$ cat config.mk
export PLATFORM = asap7
export DESIGN_NAME = rd_popcount_pipe
export DESIGN_NICKNAME = d
export VERILOG_FILES = /design/src/rtl/rd_pkg.sv /design/src/rtl/rd_group_count.sv /design/src/rtl/rd_popcount_pipe.sv
export SDC_FILE = /design/constraint.sdc
export NUM_CORES = 1
export LEC_CHECK = 0
export BUFFER_PORTS_ARGS = -buffer_cell BUFx2_ASAP7_75t_R
export CORE_MARGIN = 2.5
export CORE_UTILIZATION = 39
export CORNER = BC
export CTS_CLUSTER_DIAMETER = 25
export CTS_CLUSTER_SIZE = 24
export DETAILED_ROUTE_END_ITERATION = 10
export SLEW_MARGIN = 10
export SYNTH_ARGS = -nofsm -noshare
export SYNTH_HDL_FRONTEND = slang
export SYNTH_HIERARCHICAL = 1
export SYNTH_MINIMUM_KEEP_SIZE = 0
export SYNTH_SLANG_ARGS = --single-unit
$ cat constraint.sdc
# times in ps, capacitances in fF
create_clock -name clk -period 340 [get_ports clk]
set_clock_uncertainty 5 [all_clocks]
set_input_delay 51 -clock clk [delete_from_list [all_inputs] [get_ports clk]]
set_output_delay 51 -clock clk [all_outputs]
set_load 1 [all_outputs]
$ cat src/rtl/rd_pkg.sv
// rd_pkg: shared mode encoding and count-width helper for the popcount pipeline.
package rd_pkg;
  typedef enum logic [1:0] {RD_MODE_BIT, RD_MODE_THR, RD_MODE_PAR, RD_MODE_ALL} rd_mode_e;
  function automatic int cw_of(input int n);
    return $clog2(n + 1);
  endfunction
endpackage

$ cat src/rtl/rd_group_count.sv
// rd_group_count: combinational ones-count of a G-bit slice, CW-wide result.
module rd_group_count #(
  parameter int G  = 4,
  parameter int CW = 3
) (
  input  logic [G-1:0]  bits_i,
  output logic [CW-1:0] cnt_o
);
  always_comb begin
    cnt_o = '0;
    for (int i = 0; i < G; i++) cnt_o = cnt_o + CW'(bits_i[i]);
  end
endmodule

$ cat src/rtl/rd_popcount_pipe.sv
// rd_popcount_pipe: pipelined ones-count with a per-word derived bit and a
// single global advance shared by every stage, so bubbles are kept in place.
module rd_popcount_pipe import rd_pkg::*; #(
  parameter int  N_IN = 7,
  parameter int  PIPE = 2,
  localparam int CW   = cw_of(N_IN)
) (
  input  logic            clk,
  input  logic            rst_n,
  input  logic            in_valid,
  output logic            in_ready,
  input  logic [N_IN-1:0] in_data,
  input  logic [1:0]      in_mode,
  input  logic [CW-1:0]   in_sel,
  output logic            out_valid,
  input  logic            out_ready,
  output logic [CW-1:0]   out_count,
  output logic            out_bit
);
  localparam int G  = (N_IN + PIPE - 1) / PIPE;
  localparam int NG = (N_IN + G - 1) / G;
  localparam int PW = NG * G;
  typedef logic [NG-1:0][CW-1:0] part_t;
  logic [PW-1:0]           din;
  part_t                   grp;
  part_t [PIPE-1:0]        p_q, p_d;
  part_t [PIPE:0]          pc;
  logic [PIPE-1:0][1:0]    m_q;
  logic [PIPE:0][1:0]      mc;
  logic [PIPE-1:0][CW-1:0] s_q;
  logic [PIPE:0][CW-1:0]   sc;
  logic [PIPE-1:0]         v_q;
  logic [PIPE:0]           vc;
  logic [CW-1:0]           sum_c, sh_c;
  logic                    bit_d, bit_q, adv;
  rd_mode_e                mode_l;
  assign din = PW'(in_data);
  genvar i;
  for (i = 0; i < NG; i++) begin : g_grp
    rd_group_count #(.G(G), .CW(CW)) u_grp (.bits_i(din[i*G +: G]), .cnt_o(grp[i]));
  end
  // Index 0 of each chain is the incoming word; index s+1 is stage s.
  assign pc = {p_q, grp};
  assign mc = {m_q, in_mode};
  assign sc = {s_q, in_sel};
  assign vc = {v_q, in_valid};
  assign adv = !v_q[PIPE-1] || out_ready;
  assign in_ready = adv;
  assign mode_l = rd_mode_e'(mc[PIPE-1]);
  // Stage 0 keeps the group partials; every later stage folds them into slot 0.
  always_comb begin
    sum_c = '0;
    for (int s = 0; s < PIPE; s++) begin
      sum_c = '0;
      for (int g = 0; g < NG; g++) sum_c = sum_c + pc[s][g];
      p_d[s] = (s == 0 && PIPE > 1) ? pc[s] : part_t'(sum_c);
    end
    sh_c  = p_d[PIPE-1][0] >> sc[PIPE-1];
    bit_d = mode_l == RD_MODE_BIT ? sh_c[0] :
            mode_l == RD_MODE_THR ? (p_d[PIPE-1][0] >= sc[PIPE-1]) :
            mode_l == RD_MODE_PAR ? p_d[PIPE-1][0][0] :
                                    (p_d[PIPE-1][0] == CW'(N_IN));
  end
  always_ff @(posedge clk or negedge rst_n) begin
    if (!rst_n) begin
      p_q   <= '0;
      m_q   <= '0;
      s_q   <= '0;
      v_q   <= '0;
      bit_q <= 1'b0;
    end else if (adv) begin
      p_q   <= p_d;
      m_q   <= mc[PIPE-1:0];
      s_q   <= sc[PIPE-1:0];
      v_q   <= vc[PIPE-1:0];
      bit_q <= bit_d;
    end
  end
  assign out_valid = v_q[PIPE-1];
  assign out_count = p_q[PIPE-1][0];
  assign out_bit   = bit_q;
endmodule

==> metrics.cfg, run 1 <==
[clocking]
cts_setup_buffers=0
htreeDepth=1
path_clk_slew_ps=22
cts.sinks=17
clockBufferDepth=2
clk_latency_ps=33
postCtsHoldBufs=0
cts-resized-gates=0
cts_buffers=3
cts_root_buffer=BUFx2
cts_tree=built

[sta]
hold_viol_final=0
setup_tns_ps=0
slew_violations=0
maxSlewHeadroom_pct=80.5
worstMarginPinSlew_ps=62.3
finalCritPeriodShare_pct=69.7
fin_ws_ps=103
rsz0062_at_grt=false
max_freq_mhz=4220
fin_crit_ps=237
setup_violations=0

[route]
drt_iter0_markers=10
drcViolationCount=0
dr_total_vias=915
wirelength_microns=260
ant_nets=0
wl_per_cell_microns=1.44
drt-pass1-iter-count=2
avgViaCountPerCell=5.06

[worst_setup_path]
crit_type=flip-flop to output port
reg2reg_depth=7
worst-path-max-fanout=11
critical_path_arrival_ps=181
critPathCaptureType=output port
crit_required_ps=284
critPathLaunchType=flip-flop

[layout]
fillers=204
instances_no_fill=181
final_nets=159
syn_to_final_growth_pct=23.3
utilization_pct=52.4
num_antenna_cells=0
drive_above_1_share_pct=37.4

[yosys]
yosysTopAreaCellShare_pct=44.2
avgSynthCellArea_sq_um=0.141
syn_inst=103
synth_seq_area_share_pct=44.2
synth_most_common_cell=DFFASRHQNx1
yosys_warnings=34
synth.distinct_cells=22
ys.flop_type=DFFASRHQNx1
synth-seq-cells=17
synth_common_cells=DFFASRHQNx1 (17), AO21x1 (15), INVx1 (12), NOR2x1 (10)
netlist_area_sq_um=14.6
async_reset_ff_share_pct=100
synth_top_cell_by_area=DFFASRHQNx1
synthTopCellsByArea=DFFASRHQNx1 (44%), AO21x1 (9.0%), NOR2x1 (6.0%), FAx1 (4.2%), OA21x2 (4.2%)

[global_route]
grt_first_pass_wirelength_microns=425
grt_max_degree=18
first_global_vias=925
globalRouteOverflowTotal=0
grtUsageTotal_pct=2.73

[placement]
dp_slack_ps=111
place_congestion=0.474
place_hpwl_microns=220
placed_cells=177
port_buffers=21

[hold_path]
hold_path_class=primary input to asynchronous set/reset pin

[power]
power_density_mw_per_mm2=14400
p_total_uw=258
clockPowerShare_pct=15.1
p_int_uw=165
p_sw_share_pct=36.0
seqPwrFrac_pct=39.7
power_switching_uw=92.9
combPwrFrac_pct=45.2
p_leak_uw=0.00826
irDropWorstVdd_mv=2.61

[floorplan]
initial_core_util_pct=42.5
die-area_sq_um=123
rows=21
io_pins=22
fp.coreArea_sq_um=34.3
die_h_microns=11.1
die_w_microns=11.1

[run]
drv_cap=0

[run_status]
status=finished clean

==> placed cells by master, fill, tap and decap left out <==
master       count
AND3x4           2
NOR2x2           2
AND2x2           6
INVx2            4
AOI22x1          1
AND3x1           2
XNOR2x1          2
BUFx2           25
NAND2x1          5
OA33x2           1
XOR2x2           1
XNOR2x2          2
DFFASRHQNx1     17
FAx1             3
TIEHIx1         17
BUFx3            1
TIELOx1          1
INVx1           12
OA21x2           6
AOI21x1          2
OA211x2          2
AO21x1          15
NOR2x1          10
==> path summary, 6_finish.rpt <==
check,endpoint,from,slack (ps)
worst min-delay path,mode_l[0]$_DFFE_PN0P_,rst_n,16
worst max-delay path,in_ready,v_q[1]$_DFFE_PN0P_,103
worst min register to register,v_q[1]$_DFFE_PN0P_,v_q[0]$_DFFE_PN0P_,34
worst max register to register,out_bit$_DFFE_PN0P_,p_q[0]$_DFFE_PN0P_,109
min in group clk,s_q[2]$_DFFE_PN0P_,in_sel[2],23
max in group asynchronous,p_q[2]$_DFFE_PN0P_,rst_n,300
==> critical path: stages, from the launching register on <==
cell and delay, ps:
DFFASRHQNx1 50, NOR2x1 33, INVx1 41, BUFx2 23
==> cells by family (layout without fill, tap and decap cells) <==
family / Yosys count / count (layout) / synth area share (%)
other: 2 / 18 / 0.601
adders and majority gates: 3 / 3 / 4.20
xor gates and xnor gates: 5 / 5 / 5.71
DFF: 17 / 17 / 44.2
buffers and inverters: 22 / 42 / 8.21
and+or+nand+nor: 27 / 27 / 18.6
AOI/OAI and AO/OA: 27 / 27 / 18.4
==> through the flow <==
step | cell area [sq um] | hold slack (ps)
after CTS | 18.0 | 17.1
final | 18.0 | 16.1
after global routing | 18.0 | 14.5
after global placement | 17.7 | 33.2
after detailed placement | 17.7 | 33.9
after floorplan | 15.3 | 29.1
==> routing by layer <==
metal	wire length, microns	track usage (%)	vias up
M4	18	1.40	16
M5	13	1.27	0
M3	127	5.37	43
M1	-	-	367
M2	100	5.31	489
M6	0	0	0
M7	0	0	-
==> power groups by stage <==
stage	sequential (uW)	combinational, uW	clock [uW]
2_1_floorplan	103	101	0
3_3_place_gp	104	117	0
3_5_place_dp	105	118	0
4_1_cts	103	118	40.1
5_1_grt	103	124	42.5
6_report	102	117	38.9
==> flip-flops by register name, summed over array words and instances (netlist names) <==
| name | cells |
|---|---|
| mode_l | 2 |
| out_bit | 1 |
| out_count | 3 |
| p_q | 6 |
| s_q | 3 |
| v_q | 2 |
==> cell type report <==
cell class | instances | area (sq um) | area share [%]
timing repair buffer | 22 | 1.62 | 9.01
tie | 18 | 0.787 | 4.38
multi-input combinational | 62 | 6.84 | 38.1
tap | 42 | 1.22 | 6.82
clock buffer | 4 | 0.292 | 1.62
sequential | 17 | 6.44 | 35.9
inverter | 16 | 0.758 | 4.22
Power figures use the tool's default switching activity.
==> run 2, diff against run 1 <==
==> constraint.sdc (replaced) <==
# times in ps, capacitances in fF
create_clock -name clk -period 205 [get_ports clk]
set_clock_uncertainty 5 [all_clocks]
set_input_delay 30.75 -clock clk [delete_from_list [all_inputs] [get_ports clk]]
set_output_delay 30.75 -clock clk [all_outputs]
set_load 1 [all_outputs]
==> run 2 against run 1 <==
  * Routed wire length is 2.3% higher
  * Hold slack worse by 14 ps
  * Combinational power is 86% higher
  * Setup slack worse by 100 ps
  * Total power is 86% higher
  * Sequential share of layout area is 1.4 points lower
  * Largest power group unchanged
  * Highest routed layer unchanged
==> metrics.cfg, run 2 (synthesis gave the netlist of run 1 again) <==
[placement]
dp_slack_ps=4.59  ; -107 ps
place_congestion=0.478  ; +0.82%
port_buffers=21  ; unchanged
place_hpwl_microns=223  ; +1.4%

[sta]
finalCritPeriodShare_pct=99.8
setup_violations=0  ; unchanged
fin_ws_ps=0.488  ; -102 ps
hold_slack_ps=2.03  ; -14.1 ps
rsz0062_at_grt=true
slew_violations=0  ; unchanged
max_freq_mhz=4890
fin_crit_ps=205
worstMarginPinSlew_ps=64.3  ; +2.05 ps
hold_viol_final=0  ; unchanged
maxSlewHeadroom_pct=79.9  ; -0.64 points

[global_route]
globalRouteOverflowTotal=0  ; unchanged
grt_first_pass_wirelength_microns=451  ; +6.1%
first_global_vias=984  ; +6.4%
grtUsageTotal_pct=2.81  ; +0.080 points
grt_max_degree=18  ; unchanged

[floorplan]
rows=21  ; unchanged
die_w_microns=11.1  ; unchanged
die-area_sq_um=123  ; unchanged
fp.coreArea_sq_um=34.3  ; unchanged
initial_core_util_pct=42.5  ; unchanged
die_h_microns=11.1  ; unchanged
io_pins=22  ; unchanged

[route]
drt-pass1-iter-count=3  ; +1
ant_nets=0  ; unchanged
avgViaCountPerCell=5.06  ; +0.18%
wirelength_microns=266  ; +2.3%
dr_total_vias=947  ; +3.5%
drt_iter0_markers=31  ; +21
drcViolationCount=0  ; unchanged
wl_per_cell_microns=1.42  ; -0.97%

[clocking]
cts.sinks=17  ; unchanged
cts_setup_buffers=0  ; unchanged
cts_buffers=3  ; unchanged
cts_tree=built
clk_latency_ps=33  ; about the same
clockBufferDepth=2  ; unchanged
cts_root_buffer=BUFx2
htreeDepth=1  ; unchanged
path_clk_slew_ps=24  ; +2 ps

[worst_setup_path]
regToRegStartpoint=p_q[0]$_DFFE_PN0P_
reg2reg_depth=7  ; unchanged
crit_start=p_q[0]$_DFFE_PN0P_
critical_path_arrival_ps=221  ; +40 ps
crit_type=flip-flop to flip-flop
critPathCaptureType=flip-flop
critPathLaunchType=flip-flop
crit_required_ps=222  ; -62 ps
reg2reg_slack_ps=0.5  ; -109 ps
worst-path-max-fanout=4  ; -7

[run]
drv_cap=0  ; unchanged

[layout]
drive_above_1_share_pct=40.0  ; +2.6 points
utilization_pct=54.5  ; +2.1 points
top_register=p_q
num_antenna_cells=0  ; unchanged
largest_reg_flops=6  ; unchanged
layout_common_cells=BUFx2 (25), DFFASRHQNx1 (17), TIEHIx1 (17), AO21x1 (15), INVx1 (12)
syn_to_final_growth_pct=28.3
fillers=199  ; -2.5%
final_nets=165  ; +3.8%
final_common_cell=BUFx2

[hold_path]
min_path_cells=2
hold_path_class=primary input to flip-flop
hp-start=in_valid

[power]
p_leak_uw=0.00891  ; +7.9%
irDropWorstVdd_mv=5.57  ; +110%
power_density_mw_per_mm2=25600  ; +78%

[run_status]
status=finished clean

## run 2: cell count changes in the layout (fill, tap and decap cells not counted)
cell,previous run,this run
BUFx12,0,1
BUFx3,1,5
BUFx6f,0,1
## run 2: area by class of cell
| cell class | instances | area, sq um | share of cell area (%) |
|---|---|---|---|
| multi-input cells | 62 | 6.84 | 36.6 |
| flip-flops and latches | 17 | 6.44 | 34.5 |
| repair buffers | 28 | 2.19 | 11.7 |
| well taps | 42 | 1.22 | 6.55 |
| inverters | 16 | 0.758 | 4.06 |
| clock buffers | 4 | 0.452 | 2.42 |
| tie cells | 18 | 0.787 | 4.21 |
## run 2: path summary, 6_finish.rpt
kind / to
setup reg to reg: out_bit$_DFFE_PN0P_
hold / removal: v_q[0]$_DFFE_PN0P_
hold reg to reg: v_q[1]$_DFFE_PN0P_
min in group asynchronous: mode_l[0]$_DFFE_PN0P_
max in group asynchronous: s_q[1]$_DFFE_PN0P_
setup / recovery: out_bit$_DFFE_PN0P_
## run 2: power by group
part           total [uW]  switching, uW  leakage (uW)  internal (uW)
sequential            167           20.2       0.00198            147
combinational         218           99.5       0.00657            118
clock                93.9           41.3      0.000359           52.7
## run 2: metal layers
metal	vias up	share of wire [%]	track usage [%]	wire length, microns
M1	379	-	-	-
M2	517	36	5.26	95
M3	33	50	5.66	132
M4	18	8.3	1.57	22
M5	0	5.6	1.23	15
M6	0	0	0	0
M7	-	0	0	0
## run 2: repair_timing
item	CTS	global route
gates resized for setup	0	0
hold buffers	1	0
hold endpoints to repair	17	0
setup endpoints to repair	0	1
## run 2: through the flow
stage | total power, uW | cell area (sq um) | instances | TNS, ps
finish | 479 | 18.7 | 187 | 0
global route | 499 | 18.7 | 187 | -4.69
CTS | 483 | 18.7 | 187 | 0
detailed placement | 391 | 18.2 | 182 | 0
global placement | 389 | 18.2 | 182 | 0
floorplan | 339 | 15.3 | 119 | -15.4
## run 2: worst max-delay path: stages (launching register included)
cell and delay (ps):
DFFASRHQNx1 47, NOR2x1 15, FAx1 19, XOR2x2 31, XNOR2x1 19, OA211x2 23
OA21x2 16, OA33x2 19
==> run 3, diff against run 2 <==
--- a/config.mk
+++ b/config.mk
@@ -12,9 +12,8 @@
 export CTS_CLUSTER_DIAMETER = 25
 export CTS_CLUSTER_SIZE = 24
 export DETAILED_ROUTE_END_ITERATION = 10
+export SETUP_SLACK_MARGIN = 10.0
 export SLEW_MARGIN = 10
 export SYNTH_ARGS = -nofsm -noshare
 export SYNTH_HDL_FRONTEND = slang
-export SYNTH_HIERARCHICAL = 1
-export SYNTH_MINIMUM_KEEP_SIZE = 0
 export SYNTH_SLANG_ARGS = --single-unit
==> run 3 against run 2 <==
  * Cell count decreased by 9.1%
  * Die area down 6.9%
  * Count of clock-buffer cells in the layout stayed put
  * Via count fell by 13%
  * Maximum frequency is 3.9% higher
  * Hold slack better by 0.76 ps
  * Synthesized cell count decreased by 15%
  * Final area shrank 11%
  * Global-route usage is 0.18 points lower
  * First-iteration DRC count grew 16%
  * Sequential power shrank 8%
  * Critical path type unchanged
  * Highest routed layer unchanged
==> metrics.cfg, run 3 <==
[run_status]
status=finished clean

[global_route]
grt_max_degree=17  ; -1
first_global_vias=826  ; -16%
grtUsageTotal_pct=2.63  ; -0.18 points
grt_first_pass_wirelength_microns=377  ; -16%
globalRouteOverflowTotal=0  ; unchanged

[worst_setup_path]
slowest_stage=DFFASRHQNx1
critPathCaptureType=flip-flop
slowest_delay_ps=46  ; about the same
critical_path_arrival_ps=212  ; -9 ps
reg2reg_slack_ps=8  ; +8 ps
critPathBufInv=1  ; +1
path_cells=NOR2x1 -> FAx1 -> BUFx3 -> NOR2x1 -> OR3x1 -> AND5x1 -> AO221x2
worst-path-max-fanout=2  ; -2
path_delay_family=simple AND/OR/NAND/NOR gates
crit_type=flip-flop to flip-flop
critPathLaunchType=flip-flop
cp_common_cell=NOR2x1
crit_required_ps=220  ; about the same

[sta]
rsz0062_at_grt=true
slew_violations=0  ; unchanged
worstMarginPinSlew_ps=50.5  ; -13.8 ps
hold_slack_ps=2.79  ; +0.760 ps
max_freq_mhz=5080  ; +3.9%
hold_viol_final=0  ; unchanged
fin_crit_ps=197  ; -7.67 ps
setup_tns_ps=0  ; unchanged
maxSlewHeadroom_pct=84.2  ; +4.3 points
setup_violations=0  ; unchanged
finalCritPeriodShare_pct=96.0  ; -3.7 points

[yosys]
synth_common_cells=DFFASRHQNx1 (16), INVx1 (14), AO21x1 (10), NOR2x1 (8)
ys.flop_type=DFFASRHQNx1
yosys_warnings=1  ; -97%
async_reset_ff_share_pct=100  ; unchanged
synthXorXnorAreaFrac_pct=5.14  ; -0.56 points
synth_fa_ha_area_share_pct=5.83  ; +1.6 points
synth_compound_area_share_pct=13.4  ; -5.0 points
synth_most_common_cell=DFFASRHQNx1
avgSynthCellArea_sq_um=0.145  ; +2.5%
netlist_area_sq_um=12.8  ; -12%
synth_comb_area_leader=simple AND/OR/NAND/NOR gates
yosys.area_share.simple_pct=19.0  ; +0.35 points
synth_top_cell_by_area=DFFASRHQNx1
synth.distinct_cells=24  ; +9.1%
synth-seq-cells=16  ; -1
synth_seq_area_share_pct=47.5  ; +3.3 points
syn_inst=88  ; -15%
synthTopCellsByArea=DFFASRHQNx1 (48%), AO21x1 (6.9%), NOR2x1 (5.5%), FAx1 (4.8%), INVx1 (4.8%)
yosysTopAreaCellShare_pct=47.5  ; +3.3 points

[clocking]
cts_root_buffer=BUFx2
cts.sinks=16  ; -1
clk_latency_ps=32  ; about the same
cts_tree=built
path_clk_slew_ps=22  ; -2 ps
htreeDepth=1  ; unchanged
cts_buffers=3  ; unchanged
clockBufferDepth=2  ; unchanged

[floorplan]
io_pins=22  ; unchanged
die_w_microns=10.7  ; -3.5%
initial_core_util_pct=41.7  ; -0.81 points
fp.coreArea_sq_um=30.6  ; -11%
die-area_sq_um=115  ; -6.9%
rows=20  ; -4.8%
die_h_microns=10.7  ; -3.5%

[power]
power_density_mw_per_mm2=24400  ; -4.6%
p_total_uw=409  ; -15%
p_leak_uw=0.00800  ; -10%
irDropWorstVdd_mv=10.4  ; +88%

[placement]
place_congestion=0.458  ; -4.1%
place_hpwl_microns=194  ; -13%
dpl_cell_area_sq_um=16.0  ; -12%
port_buffers=21  ; unchanged

[layout]
syn_to_final_growth_pct=31.1
final_common_cell=BUFx2
final_area_sq_um=16.7  ; -11%
largest_reg_flops=5  ; -1
drive_above_1_share_pct=41.5  ; +1.5 points
final_nets=150  ; -9.1%
utilization_pct=54.6  ; +0.11 points
fillers=188  ; -5.5%
layout_common_cells=BUFx2 (25), DFFASRHQNx1 (16), TIEHIx1 (16), INVx1 (12), AO21x1 (10)
top_register=p_q
num_antenna_cells=0  ; unchanged

[route]
wirelength_microns=233  ; -12%
drcViolationCount=0  ; unchanged
drt_iter0_markers=36  ; +16%
ant_nets=0  ; unchanged
drt-pass1-iter-count=3  ; unchanged
avgViaCountPerCell=4.86  ; -4.1%
dr_total_vias=826  ; -13%
wl_per_cell_microns=1.37  ; -3.6%

[run]
drv_cap=0  ; unchanged

[hold_path]
hold_path_class=primary input to flip-flop

==> run 3: worst paths after layout <==
check                                    from                     to  depth (start not counted)
min                                in_mode[0]  mode_l[0]$_DFFE_PN0P_                          2
max reg2reg                p_q[3]$_DFFE_PN0P_    out_bit$_DFFE_PN0P_                          7
max in group asynchronous               rst_n     p_q[3]$_DFFE_PN0P_                          2
min in group asynchronous               rst_n  mode_l[1]$_DFFE_PN0P_                          2
min reg2reg                v_q[0]$_DFFE_PN0P_     v_q[1]$_DFFE_PN0P_                          1
max                        p_q[3]$_DFFE_PN0P_    out_bit$_DFFE_PN0P_                          7
==> run 3: kinds of logic after synthesis <==
logic type | after synthesis
buf+inv | 20
compound gates | 17
flops | 16
fa+ha+maj | 4
xor+xnor | 4
simple gates | 26
other cells | 1
==> run 3: what timing repair did <==
item,4_1_cts,5_1_grt
gates resized for setup,2,1
endpoints found under the setup margin,2,1
setup buffers,2,0
hold endpoints to repair,16,0
pin swaps,3,2
hold buffers,1,0
==> run 3: report_power, final <==
group | leakage, uW | internal [uW] | total [uW] | switching, uW
clock network | 0.000283 | 41.7 | 79.9 | 38.2
registers | 0.00188 | 137 | 153 | 16.1
logic | 0.00584 | 97.7 | 175 | 77.8
==> run 3: layout make-up <==
cell class / count / area, sq um / area share, %
Clock buffer: 4 / 0.394 / 2.35
Inverter: 14 / 0.656 / 3.92
Multi-Input combinational cell: 51 / 5.53 / 33.0
Sequential cell: 16 / 6.07 / 36.3
Tap cell: 40 / 1.17 / 6.97
Tie cell: 16 / 0.700 / 4.18
Timing Repair Buffer: 29 / 2.22 / 13.3
==> run 3: worst register-to-register path: stages, from the launching register on <==
cell and delay [ps]:
DFFASRHQNx1 46, NOR2x1 15, FAx1 32, BUFx3 19
NOR2x1 7, OR3x1 12, AND5x1 29, AO221x2 20
==> run 3: through the flow <==
step,cells,setup slack [ps]
after floorplan,103,-2.57
after global placement,163,2.41
after detailed placement,163,-2.52
after CTS,170,5.99
after global routing,170,1.81
final,170,8.16
==> run 3: routing by layer <==
metal  GRT usage (%)  wire, microns  vias up
M1                 -              -      335
M2              4.95             86      448
M3              4.35             96       31
M4              1.71             27       12
M5              2.13             22        0
M6                 0              0        0
M7                 0              0        -
